--- src/rtl/fifo_arb_pkg.sv ---
// Shared constants for the two-writer FIFO write arbiter: state encoding and default widths.
package fifo_arb_pkg;

    localparam int unsigned FBITS_DEF  = 8;
    localparam int unsigned PWIDTH_DEF = 3;

    typedef enum logic {
        ST_FLUSH = 1'b0,
        ST_RUN   = 1'b1
    } state_t;

endpackage

--- src/rtl/fifo_wr_arb_rr_arb2.sv ---
// Two-requester round-robin arbiter: one-hot grant and the pointer to favour next.
module rr_arb2 (
    input  logic [1:0] req,
    input  logic       enable,
    input  logic       ptr,
    output logic [1:0] gnt_c,
    output logic       next_ptr_c
);

    always_comb begin
        gnt_c      = 2'b00;
        next_ptr_c = ptr;
        if (enable) begin
            case (req)
                2'b01:   gnt_c = 2'b01;
                2'b10:   gnt_c = 2'b10;
                2'b11:   gnt_c = ptr ? 2'b10 : 2'b01;
                default: gnt_c = 2'b00;
            endcase
        end
        // The writer that was just served yields priority to the other one.
        if (gnt_c[0]) begin
            next_ptr_c = 1'b1;
        end else if (gnt_c[1]) begin
            next_ptr_c = 1'b0;
        end
    end

endmodule

--- src/rtl/fifo_wr_arb.sv ---
// Shares one FIFO storage block between two writers and one reader; tracks occupancy and sequences clear.
// Optional almost-full throttling of writer 1 is enabled with FIFO_WR_ARB_AFULL_EN.
module fifo_wr_arb
    import fifo_arb_pkg::*;
#(
    parameter int unsigned fbits  = FBITS_DEF,
    parameter int unsigned pwidth = PWIDTH_DEF,
    parameter int unsigned fdepth = 1 << pwidth
`ifdef FIFO_WR_ARB_AFULL_EN
    ,
    parameter int unsigned afull_lvl = fdepth - 2
`endif
) (
    input  logic              clk,
    input  logic              rst,
    input  logic              flush,
    input  logic              req0,
    input  logic [fbits-1:0]  data0,
    output logic              gnt0,
    input  logic              req1,
    input  logic [fbits-1:0]  data1,
    output logic              gnt1,
    input  logic              rd_req,
    output logic              rd_ack,
    output logic [pwidth:0]   count,
    output logic              empty,
    output logic              full,
`ifdef FIFO_WR_ARB_AFULL_EN
    output logic              afull,
`endif
    output logic              clr_fifo,
    output logic              wr_fifo,
    output logic              rd_fifo,
    output logic [fbits-1:0]  wr_data
);

    localparam int unsigned CW = pwidth + 1;
    localparam logic [pwidth:0] DEPTH_C = CW'(fdepth);
`ifdef FIFO_WR_ARB_AFULL_EN
    localparam logic [pwidth:0] AFULL_C = CW'(afull_lvl);
`endif

    state_t          state;
    state_t          state_nxt;
    logic            rr_ptr;
    logic            ptr_nxt;
    logic [1:0]      arb_req;
    logic [1:0]      arb_gnt;
    logic            arb_en;
    logic            wr_acc;
    logic [pwidth:0] count_nxt;

    // Writer 1 is held off once almost full so writer 0 keeps the last slots.
`ifdef FIFO_WR_ARB_AFULL_EN
    assign arb_req = {req1 & ~afull, req0};
`else
    assign arb_req = {req1, req0};
`endif

    assign arb_en = (state == ST_RUN) & ~full & ~flush;

    rr_arb2 u_rr_arb2 (
        .req        (arb_req),
        .enable     (arb_en),
        .ptr        (rr_ptr),
        .gnt_c      (arb_gnt),
        .next_ptr_c (ptr_nxt)
    );

    // State register.
    always_ff @(posedge clk) begin
        if (rst) begin
            state <= ST_FLUSH;
        end else begin
            state <= state_nxt;
        end
    end

    // Next-state logic: a clear always lasts exactly one cycle.
    always_comb begin
        state_nxt = state;
        case (state)
            ST_FLUSH: state_nxt = ST_RUN;
            ST_RUN:   if (flush) state_nxt = ST_FLUSH;
            default:  state_nxt = ST_FLUSH;
        endcase
    end

    // Handshake outputs, valid only while running and not flushing.
    always_comb begin
        gnt0   = 1'b0;
        gnt1   = 1'b0;
        rd_ack = 1'b0;
        if ((state == ST_RUN) && !flush) begin
            gnt0   = arb_gnt[0];
            gnt1   = arb_gnt[1];
            rd_ack = rd_req & ~empty;
        end
    end

    assign wr_acc = gnt0 | gnt1;

    // Occupancy: a simultaneous write and read cancel out.
    always_comb begin
        count_nxt = count;
        if ((state == ST_RUN) && flush) begin
            count_nxt = '0;
        end else if (wr_acc && !rd_ack) begin
            count_nxt = count + CW'(1);
        end else if (!wr_acc && rd_ack) begin
            count_nxt = count - CW'(1);
        end
    end

    // Registered status and storage-side strobes.
    always_ff @(posedge clk) begin
        if (rst) begin
            count    <= '0;
            empty    <= 1'b1;
            full     <= 1'b0;
            rr_ptr   <= 1'b0;
            clr_fifo <= 1'b1;
            wr_fifo  <= 1'b0;
            rd_fifo  <= 1'b0;
            wr_data  <= '0;
        end else begin
            count    <= count_nxt;
            empty    <= (count_nxt == '0);
            full     <= (count_nxt == DEPTH_C);
            rr_ptr   <= ptr_nxt;
            clr_fifo <= (state_nxt == ST_FLUSH);
            wr_fifo  <= wr_acc;
            rd_fifo  <= rd_ack;
            if (gnt0) begin
                wr_data <= data0;
            end else if (gnt1) begin
                wr_data <= data1;
            end
        end
    end

`ifdef FIFO_WR_ARB_AFULL_EN
    always_ff @(posedge clk) begin
        if (rst) begin
            afull <= 1'b0;
        end else begin
            afull <= (count_nxt >= AFULL_C);
        end
    end
`endif

endmodule

--- config.mk ---
export PLATFORM = ihp-sg13g2
export DESIGN_NAME = fifo_wr_arb
export DESIGN_NICKNAME = d
export VERILOG_FILES = /design/src/rtl/fifo_arb_pkg.sv /design/src/rtl/fifo_wr_arb_rr_arb2.sv /design/src/rtl/fifo_wr_arb.sv
export SDC_FILE = /design/constraint.sdc
export NUM_CORES = 1
export LEC_CHECK = 0
export ABC_AREA = 0
export ABC_CLOCK_PERIOD_IN_PS = 2200
export BUFFER_PORTS_ARGS = -buffer_cell sg13g2_buf_2
export CAP_MARGIN = 0
export CELL_PAD_IN_SITES_DETAIL_PLACEMENT = 0
export CELL_PAD_IN_SITES_GLOBAL_PLACEMENT = 1
export CORE_UTILIZATION = 39
export DETAILED_ROUTE_END_ITERATION = 10
export PLACE_DENSITY_LB_ADDON = 0.1
export REMOVE_ABC_BUFFERS = 1
export SYNTH_ARGS = -nofsm -noshare
export SYNTH_HDL_FRONTEND = slang
export SYNTH_HIERARCHICAL = 1
export SYNTH_SLANG_ARGS = --single-unit
--- constraint.sdc ---
create_clock -name clk -period 2.2 [get_ports clk]
set_clock_uncertainty 0.2 [all_clocks]
set_input_delay 0.44 -clock clk [delete_from_list [all_inputs] [get_ports clk]]
set_output_delay 0.44 -clock clk [all_outputs]
set_load 0.05 [all_outputs]
==> impl_metrics.env, run 1 <==
export IMPL_irDropWorstVdd_mv=2.00
export IMPL_arrival_ns=1.23
export IMPL_tap_cells=0
export IMPL_hold_class="flop to flop"
export IMPL_drive_above_1_share_pct=30.9
export IMPL_core_region_area_um2=4700
export IMPL_p_leak_nw=152
export IMPL_dieWidth_um=105
export IMPL_layout_setup_ws_ns=0.331
export IMPL_clock_fmax_ghz=0.535
export IMPL_grt_pass1_wl_mm=5.71
export IMPL_dp_hpwl_mm=2.96
export IMPL_slew_headroom_pct=91.5
export IMPL_grt_ovfl_total=0
export IMPL_post_route_min_period_ns=1.87
export IMPL_gp_routability_congestion=0.501
export IMPL_ctsHoldBuffers=0
export IMPL_p_clk_share_pct=18.6
export IMPL_critPathKind="primary input to output port"
export IMPL_yosysSeqAreaShare_pct=49.0
export IMPL_cts_buffers=5
export IMPL_p_comb_share_pct=9.0
export IMPL_ant_nets=0
export IMPL_cap_viol_max_count=0
export IMPL_dieArea_um2=11000
export IMPL_place_area_um2=2370
export IMPL_tns_ns=0
export IMPL_io_buffers=41
export IMPL_avgSynthCellArea_um2=17.1
export IMPL_p_sw_share_pct=17.1
export IMPL_syn2layout_area_growth_pct=27.1
export IMPL_status="complete, no violations"
export IMPL_switchingPower_mw=0.112
export IMPL_num_vias=887
export IMPL_metal4WireLength_um=82
export IMPL_cts_sinks=19
export IMPL_clkTransAtPathRegs_ns=0.06
export IMPL_grtUsageTotal_pct=4.98
export IMPL_drv_fanout=0
export IMPL_root_buffer="buf_2"
export IMPL_metal3_length_mm=1.66
export IMPL_worstPathRequired_ns=1.56
export IMPL_drv_slew=0
export IMPL_finalNetCount=198
export IMPL_ys_warn_count=4
export IMPL_drtIter0Drc=41
export IMPL_drc=0
export IMPL_std_cell_rows=18
export IMPL_rsz0062_at_grt="false"
export IMPL_syn_area_um2=1900
export IMPL_hold_violations=0
export IMPL_grt_max_degree=9
export IMPL_wl_mm=3.64
export IMPL_crit_path_end_kind="output port"
export IMPL_worst_pin_slew_ns=0.214
export IMPL_metal2Wirelength_mm=1.90
export IMPL_min_period_over_period_pct=85.0
export IMPL_dpl_worst_slack_ns=0.297
export IMPL_firstDrtPassIters=4
export IMPL_cp_max_fo=4
export IMPL_internal_power_mw=0.542
export IMPL_powerDensity_nw_per_um2=271
export IMPL_critPathLaunchType="primary input"
export IMPL_start_util_pct=40.4
export IMPL_ys_flop_type="dfrbpq_1"
export IMPL_viasPerCell=5.07
export IMPL_chipHeight_um=105
export IMPL_ys_types=29
export IMPL_clk_path_buf_depth=2
export IMPL_ioPinCount=42
export IMPL_finalSetupViolCount=0
export IMPL_wl_per_cell_um=20.8
export IMPL_top_layer="Metal4"
export IMPL_clock_latency_ns=0.19
export IMPL_final_cell_mix="buf_2 (46), nor2_1 (25), dfrbpq_1 (19), tiehi (19), mux2_1 (11)"
export IMPL_grt_pass1_vias=921
export IMPL_cts_resized=0
export IMPL_antenna_cells=0
export IMPL_syn_inst=111
export IMPL_antenna_found_initial=0
export IMPL_final_common_cell="buf_2"
export IMPL_hold_ws_ns=0.119
export IMPL_cts_setup_buffers=0
export IMPL_final_area_um2=2420
export IMPL_pwr_share_seq_pct=72.3
export IMPL_synth_seq_cells=19
export IMPL_cts_tree="done"
export IMPL_cts_htree_levels=2
-- power groups by stage --
stage	clock [mW]	combinational (mW)	sequential, mW
finish	0.122	0.0592	0.473
global route	0.144	0.0650	0.473
CTS	0.127	0.0595	0.473
detailed placement	0	0.0594	0.481
global placement	0	0.0587	0.481
floorplan	0	0.0251	0.491
-- layout make-up --
class	instances	area, um^2
fillers	288	2290
repair buffers	45	401
multi-input cells	79	858
clock buffers	5	45.4
tie cells	19	138
clock inverters	1	5.44
flip-flops and latches	19	931
inverters	7	38.1
-- path summary, 6_finish.rpt --
path              startpoint          to  slack (ns)  cells past startpoint
setup reg to reg       state  wr_data[4]        0.65                      9
hold reg to reg   wr_data[7]  wr_data[7]        0.12                      2
setup / recovery       flush        gnt0        0.33                      8
hold / removal    wr_data[7]  wr_data[7]        0.12                      2
-- per-stage QoR --
step           instances  power (mW)  utilization [%]
6_report             175       0.654             51.4
5_1_grt              175       0.681             51.4
4_1_cts              175       0.660             51.4
3_5_place_dp         169       0.541             50.3
3_3_place_gp         169       0.540             50.3
2_1_floorplan        124       0.516                -
-- per-layer routing --
metal	vias up	global-route usage, %
Metal1	494	-
Metal2	375	12.3
Metal3	18	8.12
Metal4	0	0
Metal5	-	0
-- cell usage after synthesis (2+ instances only) --
master | count | area, um^2
a21o_1 | 2 | 25.4
a22oi_1 | 2 | 21.7
and2_1 | 2 | 18.1
buf_1 | 2 | 14.5
buf_4 | 2 | 29.0
dfrbpq_1 | 19 | 931
inv_1 | 7 | 38.1
mux2_1 | 11 | 200
nand2_1 | 4 | 29.0
nand2b_1 | 2 | 18.1
nand4_1 | 2 | 21.8
nor2_1 | 25 | 181
nor2_2 | 2 | 21.8
nor2b_2 | 2 | 25.4
nor3_1 | 8 | 72.6
nor4_1 | 3 | 32.7
xnor2_1 | 4 | 58.1
-- cell families after synthesis --
family / count (synthesis) / share of synthesized area [%]
compound gates: 7 / 4.48
xor+xnor: 4 / 3.05
buf+inv: 12 / 5.53
flops: 19 / 49.0
mux: 11 / 10.5
other cells: 1 / 0.382
simple gates: 57 / 27.1
-- sequential cells by signal, summed over array words and instances (netlist names) --
name      count
full          1
count         4
wr_fifo       1
wr_data       8
state         1
rd_fifo       1
empty         1
clr_fifo      1
rr_ptr        1
-- worst max-delay path, cell delays in order --
cell and delay (ns):
buf_2 0.07, nand2b_2 0.13, nor2_1 0.12, nand2_1 0.10, nor2_1 0.10, nand2_1 0.08
inv_1 0.04, buf_2 0.14
No activity file was read; power rests on OpenSTA's default activity.
==> inputs of run 2 (changes only) <==
--- a/config.mk
+++ b/config.mk
@@ -6,7 +6,7 @@
 export NUM_CORES = 1
 export LEC_CHECK = 0
 export ABC_AREA = 0
-export ABC_CLOCK_PERIOD_IN_PS = 2200
+export ABC_CLOCK_PERIOD_IN_PS = 1800
 export BUFFER_PORTS_ARGS = -buffer_cell sg13g2_buf_2
 export CAP_MARGIN = 0
 export CELL_PAD_IN_SITES_DETAIL_PLACEMENT = 0
==> constraint.sdc (replaced) <==
create_clock -name clk -period 1.8 [get_ports clk]
set_clock_uncertainty 0.2 [all_clocks]
set_input_delay 0.36 -clock clk [delete_from_list [all_inputs] [get_ports clk]]
set_output_delay 0.36 -clock clk [all_outputs]
set_load 0.05 [all_outputs]
==> run 2 against run 1 <==
Net effect: via count is 1.8% lower; cell area grew 0.38%; clock power rose by 20%; final cell count rose by 0.57%; count of clock-buffer cells in the layout is the same; hold slack improved by 0.0029 ns; setup slack got worse by 0.21 ns; global-route usage is 0.067 points higher; largest cell class unchanged.
==> impl_metrics.env, run 2 (same netlist as run 1, synthesis figures left out) <==
export IMPL_status="complete, no violations"
export IMPL_dieWidth_um=105
export IMPL_std_cell_rows=18
export IMPL_antenna_found_initial=0
export IMPL_p_leak_nw=152
export IMPL_cts_resized=0
export IMPL_wl_per_cell_um=20.9
export IMPL_metal4WireLength_um=44
export IMPL_ctsHoldBuffers=0
export IMPL_hold_class="flop to flop"
export IMPL_finalSetupViolCount=0
export IMPL_min_period_over_period_pct=93.5
export IMPL_arrival_ns=1.12
export IMPL_slowest_delay_ns=0.14
export IMPL_multi_input_area_um2=858
export IMPL_drc=0
export IMPL_place_area_um2=2380
export IMPL_largest_register_ff_count=8
export IMPL_path_cells="buf_2 -> nand2b_2 -> nor2_1 -> nand2_1 -> nor2_1 -> nand2_1 -> inv_1 -> buf_2"
export IMPL_fillers=287
export IMPL_drtIter0Drc=26
export IMPL_cap_viol_max_count=0
export IMPL_metal3_length_mm=1.64
export IMPL_slew_headroom_pct=93.2
export IMPL_tap_cells=0
export IMPL_drv_fanout=0
export IMPL_worst_pin_slew_ns=0.170
export IMPL_clk_path_buf_depth=2
export IMPL_drv_slew=0
export IMPL_hold_ws_ns=0.122
export IMPL_dp_hpwl_mm=3.02
export IMPL_power_mw=0.799
export IMPL_startpoint="flush"
export IMPL_ioPinCount=42
export IMPL_chipHeight_um=105
export IMPL_gp_routability_congestion=0.498
export IMPL_grt_pass1_vias=959
export IMPL_critPathTopFamily="simple AND/OR/NAND/NOR gates"
export IMPL_cts_tree="done"
export IMPL_syn2layout_area_growth_pct=27.6
export IMPL_clkTransAtPathRegs_ns=0.06
export IMPL_grt_ovfl_total=0
export IMPL_crit_slowest_cell="buf_2"
export IMPL_hold_violations=0
export IMPL_critPathLaunchType="primary input"
export IMPL_io_buffers=41
export IMPL_clock_latency_ns=0.19
export IMPL_cp_max_fo=3
export IMPL_rsz0062_at_grt="false"
export IMPL_drive_above_1_share_pct=31.3
export IMPL_dp_cells=170
export IMPL_cts_htree_levels=2
export IMPL_grtUsageTotal_pct=5.05
export IMPL_metal2Wirelength_mm=1.99
export IMPL_path_buf_inv=3
export IMPL_post_route_min_period_ns=1.68
export IMPL_layoutNonFillerInstCount=176
export IMPL_dieArea_um2=11000
export IMPL_firstDrtPassIters=4
export IMPL_critPathKind="primary input to output port"
export IMPL_cts_setup_buffers=0
export IMPL_layout_setup_ws_ns=0.117
export IMPL_final_common_cell="buf_2"
export IMPL_dpl_worst_slack_ns=0.0465
export IMPL_ant_nets=0
export IMPL_core_region_area_um2=4700
export IMPL_finalNetCount=199
export IMPL_irDropWorstVdd_mv=3.61
export IMPL_fin_util_pct=51.6
export IMPL_viasPerCell=4.95
export IMPL_cts_sinks=19
export IMPL_root_buffer="buf_2"
export IMPL_num_vias=871
export IMPL_start_util_pct=40.4
export IMPL_clock_fmax_ghz=0.594
export IMPL_antenna_cells=0
export IMPL_powerDensity_nw_per_um2=329
export IMPL_final_cell_mix="buf_2 (47), nor2_1 (25), dfrbpq_1 (19), tiehi (19), mux2_1 (11)"
export IMPL_reg_top3="wr_data (8), count (4)"
export IMPL_r2r_start="state"
export IMPL_cts_buffers=5
export IMPL_regMostFlops="wr_data"
export IMPL_seqCellArea_um2=931
export IMPL_tns_ns=0
export IMPL_regToRegSetupSlack_ns=0.31
export IMPL_min_from="wr_data[3]"
export IMPL_final_area_um2=2430
export IMPL_wl_mm=3.67
export IMPL_grt_max_degree=9
export IMPL_grt_pass1_wl_mm=5.89
export IMPL_worstPathRequired_ns=1.24
export IMPL_crit_path_end_kind="output port"
==> run 2: cell count changes in the layout (fill, tap and decap cells not counted), sizes merged <==
cell	before	now
buf	50	51
==> run 2: report_power, final <==
group	switching [mW]	internal [mW]
Clock	0.0901	0.0569
Sequential	0.00360	0.575
Combinational	0.0412	0.0315
==> run 2: routing by layer <==
metal / track usage [%] / vias up / share of wire (%)
Metal1: - / 498 / -
Metal2: 12.3 / 366 / 54
Metal3: 8.35 / 7 / 45
Metal4: 0 / 0 / 1.2
Metal5: 0 / - / 0
==> run 2: worst paths after layout <==
kind	end	cells after the start
worst max-delay path	gnt0	8
worst min register to register	wr_data[3]	2
worst min-delay path	wr_data[3]	2
worst max register to register	full	9
==> run 2: worst register-to-register path, delay by kind of cell (launching register included) <==
| kind | cells | stage delay (ns) |
|---|---|---|
| DFF | 1 | 0.22 |
| AOI/OAI and AO/OA | 1 | 0.07 |
| and+or+nand+nor | 7 | 0.72 |
| muxes | 1 | 0.15 |
==> run 2: layout make-up <==
type / instances / area share, %
Sequential cell: 19 / 38.4
Multi-Input combinational cell: 79 / 35.4
Timing Repair Buffer: 46 / 16.9
Tie cell: 19 / 5.68
Clock buffer: 5 / 1.87
Inverter: 7 / 1.57
Clock inverter: 1 / 0.224
==> inputs of run 3 (changes only) <==
--- a/config.mk
+++ b/config.mk
@@ -11,11 +11,10 @@
 export CAP_MARGIN = 0
 export CELL_PAD_IN_SITES_DETAIL_PLACEMENT = 0
 export CELL_PAD_IN_SITES_GLOBAL_PLACEMENT = 1
-export CORE_UTILIZATION = 39
+export CORE_UTILIZATION = 37
 export DETAILED_ROUTE_END_ITERATION = 10
 export PLACE_DENSITY_LB_ADDON = 0.1
 export REMOVE_ABC_BUFFERS = 1
 export SYNTH_ARGS = -nofsm -noshare
 export SYNTH_HDL_FRONTEND = slang
-export SYNTH_HIERARCHICAL = 1
 export SYNTH_SLANG_ARGS = --single-unit
==> run 3 against run 2 <==
Net effect: power up 6.0%; synthesized cell count down 1.8%; first-iteration DRC count down 7.7%; combinational power up 53%; register-to-register slack better by 0.19 ns; global-route usage down 0.15 points; sequential share of layout area up 0.94 points; clock power down 3%; setup slack better by 0.15 ns; sequential power up 2%; via count up 6.0%; largest cell class unchanged; highest routed layer unchanged.
==> impl_metrics.env, run 3 <==
export IMPL_ant_nets=0
export IMPL_cts_htree_levels=2
export IMPL_tns_ns=0
export IMPL_seqCellArea_um2=931
export IMPL_antenna_cells=0
export IMPL_grt_ovfl_total=0
export IMPL_wl_mm=3.65
export IMPL_worst_pin_slew_ns=0.299
export IMPL_clock_latency_ns=0.19
export IMPL_dieArea_um2=10900
export IMPL_metal4WireLength_um=13
export IMPL_avgSynthCellArea_um2=16.4
export IMPL_cts_setup_buffers=0
export IMPL_post_route_min_period_ns=1.53
export IMPL_drv_fanout=0
export IMPL_min_period_over_period_pct=85.2
export IMPL_antenna_found_initial=0
export IMPL_netlist_top_cells_count="dfrbpq_1 (19), o21ai_1 (17), a21oi_1 (15)"
export IMPL_grt_pass1_wl_mm=5.86
export IMPL_synth_most_common_cell="dfrbpq_1"
export IMPL_ys_types=26
export IMPL_hold_violations=0
export IMPL_cts_resized=0
export IMPL_ys_warn_count=1
export IMPL_crit_path_end_kind="output port"
export IMPL_synth_area_leaders="dfrbpq_1 (52%), o21ai_1 (8.6%), a21oi_1 (7.6%)"
export IMPL_clock_fmax_ghz=0.652
export IMPL_p_leak_nw=141
export IMPL_synth_seq_cells=19
export IMPL_grt_max_degree=9
export IMPL_clkTransAtPathRegs_ns=0.06
export IMPL_regMostFlops="wr_data"
export IMPL_syn_inst=109
export IMPL_powerDensity_nw_per_um2=358
export IMPL_drive_above_1_share_pct=29.5
export IMPL_final_cell_mix="buf_2 (46), dfrbpq_1 (19), tiehi (19)"
export IMPL_drtIter0Drc=24
export IMPL_grt_pass1_vias=990
export IMPL_grtUsageTotal_pct=4.90
export IMPL_io_buffers=41
export IMPL_drc=0
export IMPL_viasPerCell=5.24
export IMPL_dieWidth_um=104
export IMPL_num_vias=923
export IMPL_yosys_area_top_type_share_pct=52.2
export IMPL_hold_class="primary input to flop"
export IMPL_yosysSeqAreaShare_pct=52.2
export IMPL_start_util_pct=40.2
export IMPL_rsz0062_at_grt="false"
export IMPL_cap_viol_max_count=0
export IMPL_firstDrtPassIters=4
export IMPL_tap_cells=0
export IMPL_finalNetCount=199
export IMPL_syn_area_um2=1780
export IMPL_slew_headroom_pct=88.1
export IMPL_cp_max_fo=5
export IMPL_arrival_ns=0.97
export IMPL_dpl_worst_slack_ns=0.241
export IMPL_fillers=259
export IMPL_yosysTopAreaCell="dfrbpq_1"
export IMPL_critPathLaunchType="primary input"
export IMPL_final_area_um2=2370
export IMPL_metal3_length_mm=1.69
export IMPL_regToRegSetupSlack_ns=0.50
export IMPL_power_mw=0.847
export IMPL_irDropWorstVdd_mv=2.63
export IMPL_layout_setup_ws_ns=0.266
export IMPL_ys_flop_type="dfrbpq_1"
export IMPL_dp_hpwl_mm=3.01
export IMPL_final_common_cell="buf_2"
export IMPL_chipHeight_um=104
export IMPL_ctsHoldBuffers=0
export IMPL_place_area_um2=2320
export IMPL_syn2layout_area_growth_pct=32.8
export IMPL_gp_routability_congestion=0.516
export IMPL_metal2Wirelength_mm=1.96
export IMPL_cts_buffers=5
export IMPL_critPathKind="primary input to output port"
export IMPL_clk_path_buf_depth=2
export IMPL_status="complete, no violations"
export IMPL_fin_util_pct=53.3
export IMPL_finalSetupViolCount=0
export IMPL_core_region_area_um2=4440
export IMPL_std_cell_rows=17
export IMPL_ioPinCount=42
export IMPL_wl_per_cell_um=20.8
export IMPL_largest_register_ff_count=8
export IMPL_root_buffer="buf_2"
export IMPL_drv_slew=0
export IMPL_cts_tree="done"
export IMPL_multi_input_area_um2=795
export IMPL_worstPathRequired_ns=1.24
export IMPL_cts_sinks=19
export IMPL_reg_top3="wr_data (8), count (4)"
## run 3: changes by cell type after synthesis, moves of 2 or more
cell / change
a21oi_1: +14
a22oi_1: -2
buf_4: -2
inv_1: -3
mux2_1: -9
nor2_1: -15
nor2_2: -2
nor2b_1: +3
nor2b_2: -2
nor3_1: -6
nor4_1: -3
o21ai_1: +17
or2_1: +9
xnor2_1: -4
## run 3: cell families (layout without fill, tap and decap cells)
group | count (synthesis) | in the layout | share of synthesized area (%)
xor+xnor | 1 | 1 | 0.814
buf+inv | 8 | 57 | 2.85
mux | 2 | 2 | 2.03
flops | 19 | 19 | 52.2
compound gates | 35 | 35 | 18.5
simple gates | 43 | 43 | 23.2
other cells | 1 | 19 | 0.407
## run 3: final timing paths
kind | start | end | cells past startpoint
max reg2reg | state | wr_data[5] | 6
max | rd_req | rd_ack | 5
min reg2reg | rr_ptr | rr_ptr | 2
min | rst | rr_ptr | 2
## run 3: report_power, final
group | total [mW] | switching, mW | internal, mW
registers | 0.593 | 0.00629 | 0.586
clock network | 0.143 | 0.0863 | 0.0568
logic | 0.111 | 0.0696 | 0.0410
## run 3: worst max-delay path, cell delays in order
cell	delay (ns)
buf_2	0.05
nor2b_1	0.15
nand2_1	0.16
inv_1	0.09
buf_2	0.16
## run 3: metrics by stage
step	hold slack, ns	instances
2_1_floorplan	0.0852	124
3_3_place_gp	0.107	170
3_5_place_dp	0.106	170
4_1_cts	0.108	176
5_1_grt	0.105	176
6_report	0.115	176
## run 3: area by class of cell
cell class / count / area share [%]
Clock buffer: 5 / 1.92
Clock inverter: 1 / 0.230
Inverter: 5 / 1.23
Multi-Input combinational cell: 81 / 33.6
Sequential cell: 19 / 39.3
Tie cell: 19 / 5.82
Timing Repair Buffer: 46 / 17.9
## run 3: per-layer routing
| metal | track usage (%) | share of wire (%) |
|---|---|---|
| Metal4 | 0 | 0.36 |
| Metal3 | 8.51 | 46 |
| Metal5 | 0 | 0 |
| Metal2 | 11.4 | 54 |
